$ cat src/rtl/fc_argmax.sv
// fc_argmax: streaming argmax over one frame of logits, with top-2 margin and a one-deep result buffer.
module fc_argmax #(
  parameter int OUTPUT_NUM = 10,
  parameter int DATA_W     = 12
) (
  input  logic                     clk,
  input  logic                     rst,
  input  logic                     valid_in,
  input  logic signed [DATA_W-1:0] data_in,
  input  logic                     flush,
  input  logic                     out_ready,
  output logic                     out_valid,
  output logic [3:0]               class_idx,
  output logic signed [DATA_W-1:0] max_logit,
  output logic signed [DATA_W-1:0] second_logit,
  output logic [DATA_W:0]          margin,
  output logic [15:0]              frame_cnt,
  output logic                     drop_pulse
);
  localparam logic [0:0] EMPTY = 1'b0;
  localparam logic [0:0] HOLD  = 1'b1;
  localparam logic [3:0] LAST  = 4'(OUTPUT_NUM - 1);
  localparam logic signed [DATA_W-1:0] MINV = {1'b1, {(DATA_W-1){1'b0}}};

  if (OUTPUT_NUM < 2 || OUTPUT_NUM > 16) begin : g_bad_num
    $error("fc_argmax: OUTPUT_NUM must be within 2..16");
  end

  logic [0:0]               state_q, state_d;
  logic [3:0]               cnt_q, cnt_d, idx_q, idx_d, ridx_q, ridx_d;
  logic signed [DATA_W-1:0] max_q, max_d, sec_q, sec_d, rmax_q, rmax_d, rsec_q, rsec_d;
  logic signed [DATA_W-1:0] nmax, nsec;
  logic [3:0]               nidx;
  logic [DATA_W:0]          marg_q, marg_d;
  logic [15:0]              frame_cnt_q, frame_cnt_d;
  logic                     drop_q, drop_d;
  logic                     first, take, last, accept, load, gt_max, gt_sec;

  always_comb begin
    first       = cnt_q == 4'd0;
    take        = valid_in & ~flush;
    last        = take & (cnt_q == LAST);
    accept      = (state_q == HOLD) & out_ready;
    load        = last & ((state_q == EMPTY) | out_ready);
    drop_d      = last & (state_q == HOLD) & ~out_ready;
    gt_max      = data_in > max_q;
    gt_sec      = data_in > sec_q;
    nmax        = (first | gt_max) ? data_in : max_q;
    nsec        = first ? MINV : gt_max ? max_q : gt_sec ? data_in : sec_q;
    nidx        = first ? 4'd0 : gt_max ? cnt_q : idx_q;
    cnt_d       = flush ? 4'd0 : take ? (last ? 4'd0 : cnt_q + 4'd1) : cnt_q;
    max_d       = flush ? '0 : take ? nmax : max_q;
    sec_d       = flush ? '0 : take ? nsec : sec_q;
    idx_d       = flush ? 4'd0 : take ? nidx : idx_q;
    ridx_d      = load ? nidx : ridx_q;
    rmax_d      = load ? nmax : rmax_q;
    rsec_d      = load ? nsec : rsec_q;
    marg_d      = load ? ({nmax[DATA_W-1], nmax} - {nsec[DATA_W-1], nsec}) : marg_q;
    frame_cnt_d = frame_cnt_q + {15'd0, accept};
    state_d     = load ? HOLD : accept ? EMPTY : state_q;
  end

  always_ff @(posedge clk) begin
    if (rst) begin
      state_q     <= EMPTY;
      cnt_q       <= '0;
      idx_q       <= '0;
      max_q       <= '0;
      sec_q       <= '0;
      ridx_q      <= '0;
      rmax_q      <= '0;
      rsec_q      <= '0;
      marg_q      <= '0;
      frame_cnt_q <= '0;
      drop_q      <= 1'b0;
    end else begin
      state_q     <= state_d;
      cnt_q       <= cnt_d;
      idx_q       <= idx_d;
      max_q       <= max_d;
      sec_q       <= sec_d;
      ridx_q      <= ridx_d;
      rmax_q      <= rmax_d;
      rsec_q      <= rsec_d;
      marg_q      <= marg_d;
      frame_cnt_q <= frame_cnt_d;
      drop_q      <= drop_d;
    end
  end

  assign out_valid    = state_q == HOLD;
  assign class_idx    = ridx_q;
  assign max_logit    = rmax_q;
  assign second_logit = rsec_q;
  assign margin       = marg_q;
  assign frame_cnt    = frame_cnt_q;
  assign drop_pulse   = drop_q;
endmodule

$ cat config.mk
export PLATFORM = asap7
export DESIGN_NAME = fc_argmax
export DESIGN_NICKNAME = d
export VERILOG_FILES = /design/src/rtl/fc_argmax.sv
export SDC_FILE = /design/constraint.sdc
export NUM_CORES = 1
export LEC_CHECK = 0
export BUFFER_PORTS_ARGS = -buffer_cell BUFx2_ASAP7_75t_R
export CORE_MARGIN = 2
export CORE_UTILIZATION = 50
export CORNER = TC
export CTS_BUF_LIST = BUFx4_ASAP7_75t_R
export DETAILED_ROUTE_END_ITERATION = 12
export PLACE_DENSITY = 0.84
export SYNTH_ARGS = -nofsm -noshare
export SYNTH_HDL_FRONTEND = slang
export SYNTH_SLANG_ARGS = --single-unit
$ cat constraint.sdc
# times in ps, capacitances in fF
create_clock -name clk -period 580 [get_ports clk]
set_input_delay 0 -clock clk [delete_from_list [all_inputs] [get_ports clk]]
set_output_delay 0 -clock clk [all_outputs]
set_load 1 [all_outputs]
==> results of run 1 <==
[sequential cells by signal, indices dropped and copies added, names as in the netlist, 4 cells and up]
signal,cells
frame_cnt,16
margin,13
max_logit,12
max_q,12
sec_q,12
second_logit,12
class_idx,4
cnt_q,4
idx_q,4
[stage by stage]
stage / utilization (%) / worst slack (ps) / setup TNS (ps) / instance area [um^2] / instances
finish: 61.7 / -14.9 / -14.9 / 106 / 974
global route: 61.7 / -22.4 / -25.6 / 106 / 974
CTS: 61.4 / -7.63 / -7.63 / 106 / 972
detailed placement: 59.3 / -15.0 / -15.0 / 102 / 944
global placement: 59.3 / -11.8 / -11.8 / 102 / 944
floorplan: - / -27.6 / -32.2 / 89.6 / 733
[where the power goes]
group          internal [mW]  switching (mW)  leakage, nW
Clock                 0.0387          0.0825         2.27
Combinational         0.0523          0.0499         82.0
Sequential             0.187         0.00302         20.0
Total                  0.278           0.135          104
[layout by cell type, fill, tap and decap left out, drive strengths merged, types with 19 or more instances in the layout]
master,instances
AND2,30
AND3,35
AND4,20
AO21,47
AOI21,19
BUF,190
DFFHQN,91
INV,106
NAND2,60
OA21,41
OA211,41
OR2,23
OR3,23
XNOR2,25
[repair_timing]
item	CTS	global route
pin swaps	1	3
setup buffers	2	2
hold endpoints to repair	25	0
hold buffers	10	0
resized for setup	3	6
setup endpoints to repair	1	3
[critical path, stage by stage, from the launching register on]
cell and delay (ps):
DFFHQNx1 73, AND2x2 30, OR5x1 51, OR4x1 43, AO21x1 31, AND2x4 25, BUFx6f 21, AO21x1 25
OA211x2 39, OR2x2 25, AO221x1 33, OA21x2 26, OR5x1 42, AOI22x1 21, FAx1 42, OR2x2 27
OA211x2 34
[routing by layer]
layer / global-route usage, % / vias to the layer above / part of all wire [%]
M1: - / 2814 / -
M2: 18.6 / 3844 / 38
M3: 16.1 / 474 / 48
M4: 2.07 / 49 / 12
M5: 1.63 / 2 / 1.9
M6: 0 / 0 / 0
M7: 0 / - / 0
[Yosys cell counts (4+ instances only)]
cell and number:
AND2x2 30, BUFx2 36, AND3x1 35, XNOR2x2 22, AO211x2 4, OR5x1 4
XOR2x2 9, AO21x1 47, BUFx3 8, AOI21x1 19, AO31x2 4, OR2x2 23
INVx1 103, NOR2x1 16, AND4x1 20, OA31x2 8, NAND2x1 60, OR4x1 15
AO221x1 14, BUFx4f 5, AO32x1 4, OA33x2 8, OR3x1 23, AOI211x1 7
OAI21x1 7, DFFHQNx1 91, OA21x2 41, AO22x1 5, OA211x2 41
[logic make-up after synthesis]
logic type / Yosys count / synth area share (%)
xor gates and xnor gates: 36 / 6.53
DFF: 91 / 29.6
AOI/OAI and AO/OA: 215 / 29.2
adders and majority gates: 4 / 0.749
and+or+nand+nor: 232 / 24.0
buffers and inverters: 155 / 9.88
[worst max-delay path by stage]
stage               depth (start not counted)    endpoint
floorplan                                  16  margin[11]
global placement                           15  margin[11]
finish                                     16  margin[11]
detailed placement                         15  margin[11]
global route                               16  margin[11]
CTS                                        16  margin[11]
[layout make-up]
| class | instances | share of cell area, % |
|---|---|---|
| Clock inverter | 7 | 1.68 |
| Sequential cell | 91 | 25.0 |
| Tap cell | 96 | 2.64 |
| Inverter | 103 | 4.24 |
| Clock buffer | 9 | 0.865 |
| Timing Repair Buffer | 181 | 14.4 |
| Multi-Input combinational cell | 487 | 51.2 |
==> flow_summary.yaml, run 1 <==
yosys:
  synth_warnings: 1
  synthesis.area_um2: 89.6
  yosysUniqueCellTypes: 40
  synthesis.nets: 752
  synth.ff_latch_count: 91
  synthFlopType: "DFFHQNx1"
  ys_async_sr_fraction_pct: 0
  syn_inst: 733
  avgSynthCellArea_um2: 0.122
  yosys-top-cells-area: "DFFHQNx1 (30%), NAND2x1 (5.9%), OA211x2 (5.3%)"
  seq_area_frac_synth_pct: 29.6
  synth_top_area_cell: "DFFHQNx1"
  synth_top_area_share_pct: 29.6
timing:
  worst_slack_ps: -14.9
  finalHoldWorstSlack_ps: 2.24
  tightest_slew_ps: 269
  period_utilisation_layout_pct: 103
  setup-violations-final: 1
  fmax_mhz: 1680
  timing_hold_violations_final: 0
  fin_worst_skew_ps: 5.95
  slew_headroom_pct: 15.9
  period_minus_slack_ps: 595
  grt_setup_unrepaired: "true"
  report.final.slew_viol_count: 0
worst_setup_path:
  cp-start-kind: "register"
  setup.worst_path.end_class: "register"
  rr_startpoint: "max_q[1]"
  worstSetupPathType: "register to register"
  timing.critical_path.fanout_max: 11
  number_of_cells_traversed_by_the_worst_register_to_register_path: 16
  ff2ff_setup_slack_ps: -15
  critical_path_required_ps: 644
  worstSetupStartpoint: "max_q[1]"
  worst_r2r_endpoint: "margin[11]"
  worst-endpoint-arrival_ps: 659
cts:
  cts_root_buffer: "BUFx4"
  cts.htree.levels: 3
  clock_latency_ps: 70
  tritoncts: "done"
  clkSlewWorstSetupHoldPaths_ps: 34
  cts.sink_count: 91
  cts-buffers-inserted: 9
  cts-root-to-sink-buffers: 2
detailed_routing:
  routed-wl-m3_um: 981
  drc_errors: 0
  vias: 7183
  m2_wl_um: 763
  firstDrtPassIters: 4
  wl_m4_um: 242
  vias_per_cell: 7.37
  route.detailed.wl_per_inst_um: 2.08
  detail_route.wirelength_um: 2030
  detail-route-antenna-nets: 0
  dr.first_iter.drc_count: 141
floorplanning:
  die_x_um: 17.4
  floorplan.io_pins: 76
  die_area_um2: 302
  die-height_um: 17.4
  core.rowCount: 48
  effective_utilization_at_floorplan_pct: 52.0
  core_area_um2: 172
grt:
  all_layer_global_routing_usage_pct: 7.95
  grt_pass1_vias: 6494
  grt_pass1_wl_um: 3170
  largest_net_degree_at_the_start_of_global_routing: 48
  globalRoute.totalOverflow: 0
status:
  result_of_the_run: "complete, but fails checks"
  violations: "setup timing"
place:
  place.detailed.hpwl_um: 1590
  final_wtd_congestion: 0.659
  io_buffer_count: 75
power_and_ir_drop:
  total_power_mw: 0.414
  power_leakage_nw: 104
  vdd.ir_drop.worst_mv: 1.39
  power_density_nw_per_um2: 3900
flow_run:
  cap_viol_max_count: 0
hold_path:
  holdPathStages: 4
  min_from: "flush"
  holdCritPathClass: "primary input to register"
  hold_end: "sec_q[1]"
finish:
  layout-area-overhead-vs-synth_pct: 18.6
  layout.area.seq_um2: 26.5
  antennaDiodeCount: 0
  finish.net_count: 892
  multi_input_comb_area_um2: 54.3
  final_layout_size_suffix_gt1_share_pct: 45.1
  layout.filler_cells: 855
No activity file was read; power rests on OpenSTA's default activity.
==> inputs of run 2 (changes only) <==
--- a/config.mk
+++ b/config.mk
@@ -5,7 +5,7 @@
 export SDC_FILE = /design/constraint.sdc
 export NUM_CORES = 1
 export LEC_CHECK = 0
-export BUFFER_PORTS_ARGS = -buffer_cell BUFx2_ASAP7_75t_R
+export BUFFER_PORTS_ARGS = -buffer_cell BUFx3_ASAP7_75t_R
 export CORE_MARGIN = 2
 export CORE_UTILIZATION = 50
 export CORNER = TC
==> run 2 against run 1 <==
Compared with the run above: the flow still finishes with violations (setup timing); hold slack better by 3.2 ps; total power is 0.43% lower; non-clock buffer count is 2 higher; setup slack better by 3.7 ps; cell count is 0.21% higher; global-route usage hardly changed; maximum frequency is 0.62% higher; critical endpoint unchanged; critical path depth is 1 lower; final area is 1.2% higher.
==> flow_summary.yaml, run 2 (synthesized netlist as in run 1, its figures left out) <==
timing:
  worst_slack_ps: -11.2
  period_minus_slack_ps: 591
  timing_hold_violations_final: 0
  fin_setup_tns_ps: -11.2
  fin_worst_skew_ps: 6.15
  grt_setup_unrepaired: "true"
  fmax_mhz: 1690
  setup-violations-final: 1
  period_utilisation_layout_pct: 102
  slew_headroom_pct: 15.7
  report.final.slew_viol_count: 0
  tightest_slew_ps: 270
worst_setup_path:
  critPathMaxStageDelay_ps: 73
  critical_path.cell_chain: "XNOR2x2 -> OR4x1 -> OR4x1 -> AND4x2 -> OA31x2 -> OA33x2 -> XOR2x2 -> OA211x2 -> AO221x1 -> OA21x2 -> OR5x1 -> AOI22x1 -> FAx1 -> OR2x2 -> OA211x2"
  worstSetupPathType: "register to register"
  timing.critical_path.fanout_max: 7
  slowest_stage: "DFFHQNx1"
  worst-endpoint-arrival_ps: 654
  setup.worst_path.end_class: "register"
  rr_startpoint: "sec_q[9]"
  cp-start-kind: "register"
  worst_r2r_endpoint: "margin[11]"
  critical_path_required_ps: 642
  number_of_cells_traversed_by_the_worst_register_to_register_path: 15
  ff2ff_setup_slack_ps: -11
place:
  final_wtd_congestion: 0.616
  io_buffer_count: 75
  placed_cells: 941
  dp_slack_ps: -11.0
  place.detailed.hpwl_um: 1570
  placed_cell_area_um2: 103
floorplanning:
  effective_utilization_at_floorplan_pct: 52.0
  die-height_um: 17.4
  die_x_um: 17.4
  die_area_um2: 302
  core.rowCount: 48
  floorplan.io_pins: 76
  core_area_um2: 172
cts:
  cts.htree.levels: 3
  clkSlewWorstSetupHoldPaths_ps: 32
  clock_latency_ps: 69
  tritoncts: "done"
  cts_root_buffer: "BUFx4"
  cts-root-to-sink-buffers: 2
  cts-buffers-inserted: 9
  cts.sink_count: 91
detailed_routing:
  vias_per_cell: 7.36
  vias: 7179
  detail-route-antenna-nets: 0
  detail_route.wirelength_um: 2020
  dr.first_iter.drc_count: 208
  drc_errors: 0
  firstDrtPassIters: 4
  route.detailed.wl_per_inst_um: 2.07
finish:
  largest_register_ff_count: 16
  antennaDiodeCount: 0
  finish.cell_count_without_fillers: 976
  layout-area-overhead-vs-synth_pct: 19.9
  layout.filler_cells: 890
  final_layout_size_suffix_gt1_share_pct: 45.3
  mostFrequentLayoutCells: "BUFx3 (154), INVx1 (103), DFFHQNx1 (91)"
  final_common_cell: "BUFx3"
  layout.area.seq_um2: 26.5
  fin_util_pct: 62.4
  finish.net_count: 894
  finalInstanceArea_um2: 107
  multi_input_comb_area_um2: 54.5
hold_path:
  holdPathStages: 5
  min_from: "data_in[10]"
  hold_end: "sec_q[10]"
  holdCritPathClass: "primary input to register"
flow_run:
  cap_viol_max_count: 0
power_and_ir_drop:
  power_density_nw_per_um2: 3840
  power_leakage_nw: 109
  vdd.ir_drop.worst_mv: 1.38
grt:
  largest_net_degree_at_the_start_of_global_routing: 48
  all_layer_global_routing_usage_pct: 7.96
  grt_pass1_wl_um: 3180
  globalRoute.totalOverflow: 0
  grt_pass1_vias: 6457
status:
  violations: "setup timing"
  result_of_the_run: "complete, but fails checks"
-- run 2: worst max-delay path by stage --
stage                     startpoint          to  slack, ps  cells past startpoint
after floorplan            max_q[10]  margin[11]        -28                     16
after global placement     sec_q[10]  margin[11]         -7                     15
after detailed placement   sec_q[10]  margin[11]        -11                     15
after CTS                  max_q[11]  margin[11]         -9                     17
after global routing       max_q[11]  margin[11]        -27                     16
final                       sec_q[9]  margin[11]        -11                     15
-- run 2: what timing repair did --
item | CTS | global route
hold buffers | 15 | 1
pin swaps | 7 | 8
endpoints found under the hold margin | 35 | 1
setup buffers | 1 | 2
resized for setup | 5 | 6
setup endpoints to repair | 1 | 2
-- run 2: power breakdown --
| part | switching, mW | internal (mW) |
|---|---|---|
| combinational | 0.0502 | 0.0532 |
| sequential | 0.00290 | 0.187 |
| clock | 0.0799 | 0.0385 |
-- run 2: cell type report --
type                    count  area share (%)
clock buffers               9           0.855
repair buffers            183            15.4
well taps                  96            2.61
multi-input cells         487            50.7
flip-flops and latches     91            24.7
inverters                 103            4.19
clock inverters             7            1.55
-- run 2: worst max-delay path: cells and delay by family, from the launching register on --
family,cells,cell delay (ps)
adder cells (fa/ha/maj),1,41
AND/OR/NAND/NOR,5,174
AO/OA/AOI/OAI,7,220
flip-flops,1,73
XOR/XNOR,2,74
-- run 2: stage by stage --
step	hold slack (ps)	total power [mW]
after floorplan	7.75	0.276
after global placement	26.0	0.297
after detailed placement	26.5	0.298
after CTS	0.681	0.410
after global routing	5.07	0.423
final	5.48	0.412
-- run 2: routing by layer --
layer / track usage (%) / wire [um] / up-vias
M5: 1.89 / 48 / 0
M7: 0 / 0 / -
M4: 2.42 / 255 / 57
M6: 0 / 0 / 0
M3: 15.8 / 954 / 460
M2: 18.4 / 757 / 3844
M1: - / - / 2818
==> inputs of run 3 (changes only) <==
--- a/config.mk
+++ b/config.mk
@@ -6,12 +6,14 @@
 export NUM_CORES = 1
 export LEC_CHECK = 0
 export BUFFER_PORTS_ARGS = -buffer_cell BUFx3_ASAP7_75t_R
+export CELL_PAD_IN_SITES_DETAIL_PLACEMENT = 1
+export CELL_PAD_IN_SITES_GLOBAL_PLACEMENT = 1
 export CORE_MARGIN = 2
-export CORE_UTILIZATION = 50
+export CORE_UTILIZATION = 43
 export CORNER = TC
 export CTS_BUF_LIST = BUFx4_ASAP7_75t_R
 export DETAILED_ROUTE_END_ITERATION = 12
-export PLACE_DENSITY = 0.84
+export PLACE_DENSITY = 0.9
 export SYNTH_ARGS = -nofsm -noshare
 export SYNTH_HDL_FRONTEND = slang
 export SYNTH_SLANG_ARGS = --single-unit
==> run 3 against run 2 <==
Compared with the run above: the flow still finishes with violations (setup timing); die area grew 12%; clock skew grew 0.10 ps; sequential share of layout area grew 0.16 points; global-route usage is essentially flat; maximum frequency shrank 1.6%.
==> flow_summary.yaml, run 3 (synthesized netlist as in run 1, its figures left out) <==
power_and_ir_drop:
  clock_power_share_pct: 26.2
  power_leakage_nw: 109
  p_comb_share_pct: 26.3
  switchingPower_mw: 0.125
  p_sw_share_pct: 31.2
  power.share.sequential_pct: 47.5
  power_density_nw_per_um2: 3760
  cellInternalPower_mw: 0.276
  vdd.ir_drop.worst_mv: 1.13
finish:
  finish.net_count: 900
  layout-area-overhead-vs-synth_pct: 19.2
  fin_util_pct: 52.9
  final_layout_size_suffix_gt1_share_pct: 45.5
  largest_register_ff_count: 16
  mostFrequentLayoutCells: "BUFx3 (169), INVx1 (103), DFFHQNx1 (91)"
  layout.filler_cells: 1457
  antennaDiodeCount: 0
  final_common_cell: "BUFx3"
timing:
  fmax_mhz: 1660
  period_utilisation_layout_pct: 104
  period_minus_slack_ps: 601
  finalHoldWorstSlack_ps: 5.90
  grt_setup_unrepaired: "true"
  timing_hold_violations_final: 0
  worst_slack_ps: -20.7
  fin_setup_tns_ps: -20.7
  slew_headroom_pct: 58.9
  setup-violations-final: 1
  tightest_slew_ps: 132
  report.final.slew_viol_count: 0
  fin_worst_skew_ps: 6.26
detailed_routing:
  wl_m4_um: 231
  vias_per_cell: 7.38
  dr.max_layer_used: "M5"
  route.detailed.wl_per_inst_um: 2.34
  detail-route-antenna-nets: 0
  detail_route.wirelength_um: 2310
  routed-wl-m3_um: 1160
  vias: 7300
  m2_wl_um: 883
  firstDrtPassIters: 4
  drc_errors: 0
  dr.first_iter.drc_count: 157
status:
  result_of_the_run: "complete, but fails checks"
  violations: "setup timing"
worst_setup_path:
  worst-endpoint-arrival_ps: 665
  worstSetupPathType: "register to register"
  timing.critical_path.fanout_max: 7
  cp-start-kind: "register"
  critical_path_required_ps: 644
  setup.worst_path.end_class: "register"
floorplanning:
  die_x_um: 18.4
  die_area_um2: 340
  die-height_um: 18.4
  core.rowCount: 52
  floorplan.io_pins: 76
  core_area_um2: 202
  effective_utilization_at_floorplan_pct: 44.4
cts:
  clkSlewWorstSetupHoldPaths_ps: 30
  cts-buffers-inserted: 9
  cts_root_buffer: "BUFx4"
  cts-root-to-sink-buffers: 2
  tritoncts: "done"
  cts.htree.levels: 3
  clock_latency_ps: 69
  cts.sink_count: 91
grt:
  globalRoute.totalOverflow: 0
  grt_pass1_vias: 6893
  grt_pass1_wl_um: 3540
  all_layer_global_routing_usage_pct: 7.94
  largest_net_degree_at_the_start_of_global_routing: 39
place:
  final_wtd_congestion: 0.596
  io_buffer_count: 75
  place.detailed.hpwl_um: 1750
hold_path:
  holdCritPathClass: "primary input to register"
flow_run:
  cap_viol_max_count: 0
[run 3: changes by cell type in the layout (fill, tap and decap cells not counted), sizes merged]
cell,before,now
BUF,192,198
CKINVDC,4,0
INV,106,109
[run 3: worst max-delay path, stage by stage (launching register included)]
cell and delay, ps:
DFFHQNx1 66, BUFx3 24, NOR2x1 12, OR5x1 49, OR4x1 43, AO21x2 32
AND2x4 27, BUFx6f 22, OR4x1 41, AND4x1 20, OA21x2 27, AO221x1 33
OA21x2 26, OR5x1 43, AOI22x1 21, FAx1 44, OR2x2 28, OA211x2 35
[run 3: path summary, 6_finish.rpt]
| kind | cells past startpoint | slack (ps) | startpoint | to |
|---|---|---|---|---|
| max reg2reg | 17 | -21 | max_q[1] | margin[11] |
| min reg2reg | 1 | 60 | margin[0] | margin[0] |
| min | 4 | 6 | data_in[5] | max_q[5] |
| max | 17 | -21 | max_q[1] | margin[11] |
[run 3: repair_timing]
action | in CTS | in global routing
hold buffers | 11 | 1
endpoints found under the setup margin | 2 | 3
resized for setup | 6 | 1
hold endpoints to repair | 29 | 2
pin swaps | 3 | 5
setup buffers | 7 | 2
[run 3: cell type report]
class / instances / area [um^2] / area share, %
sequential: 91 / 26.5 / 24.9
timing repair buffer: 189 / 16.8 / 15.8
inverter: 103 / 4.51 / 4.22
clock buffer: 9 / 0.919 / 0.861
multi-input combinational: 487 / 54.3 / 50.9
clock inverter: 6 / 0.612 / 0.574
tap: 104 / 3.03 / 2.84
[run 3: metal layers]
metal  vias to the layer above  global-route usage, %
M1                        2830                      -
M5                           0                   1.60
M7                           -                      0
M2                        3991                   17.7
M6                           0                      0
M4                          43                   2.31
M3                         436                   16.7
[run 3: power by group through the flow]
stage	sequential (mW)	combinational (mW)	clock, mW
final	0.190	0.106	0.105
after global routing	0.190	0.109	0.112
after CTS	0.190	0.103	0.107
after detailed placement	0.199	0.100	0
after global placement	0.199	0.0991	0
after floorplan	0.199	0.0770	0
[run 3: stage by stage]
step           setup WS, ps  instances  instance area, um^2  power [mW]
3_5_place_dp          -19.4        953                  103       0.299
5_1_grt               -38.2        989                  107       0.412
4_1_cts               -12.2        986                  106       0.400
2_1_floorplan         -27.6        733                 89.6       0.276
3_3_place_gp          -12.3        953                  103       0.298
6_report              -20.7        989                  107       0.401
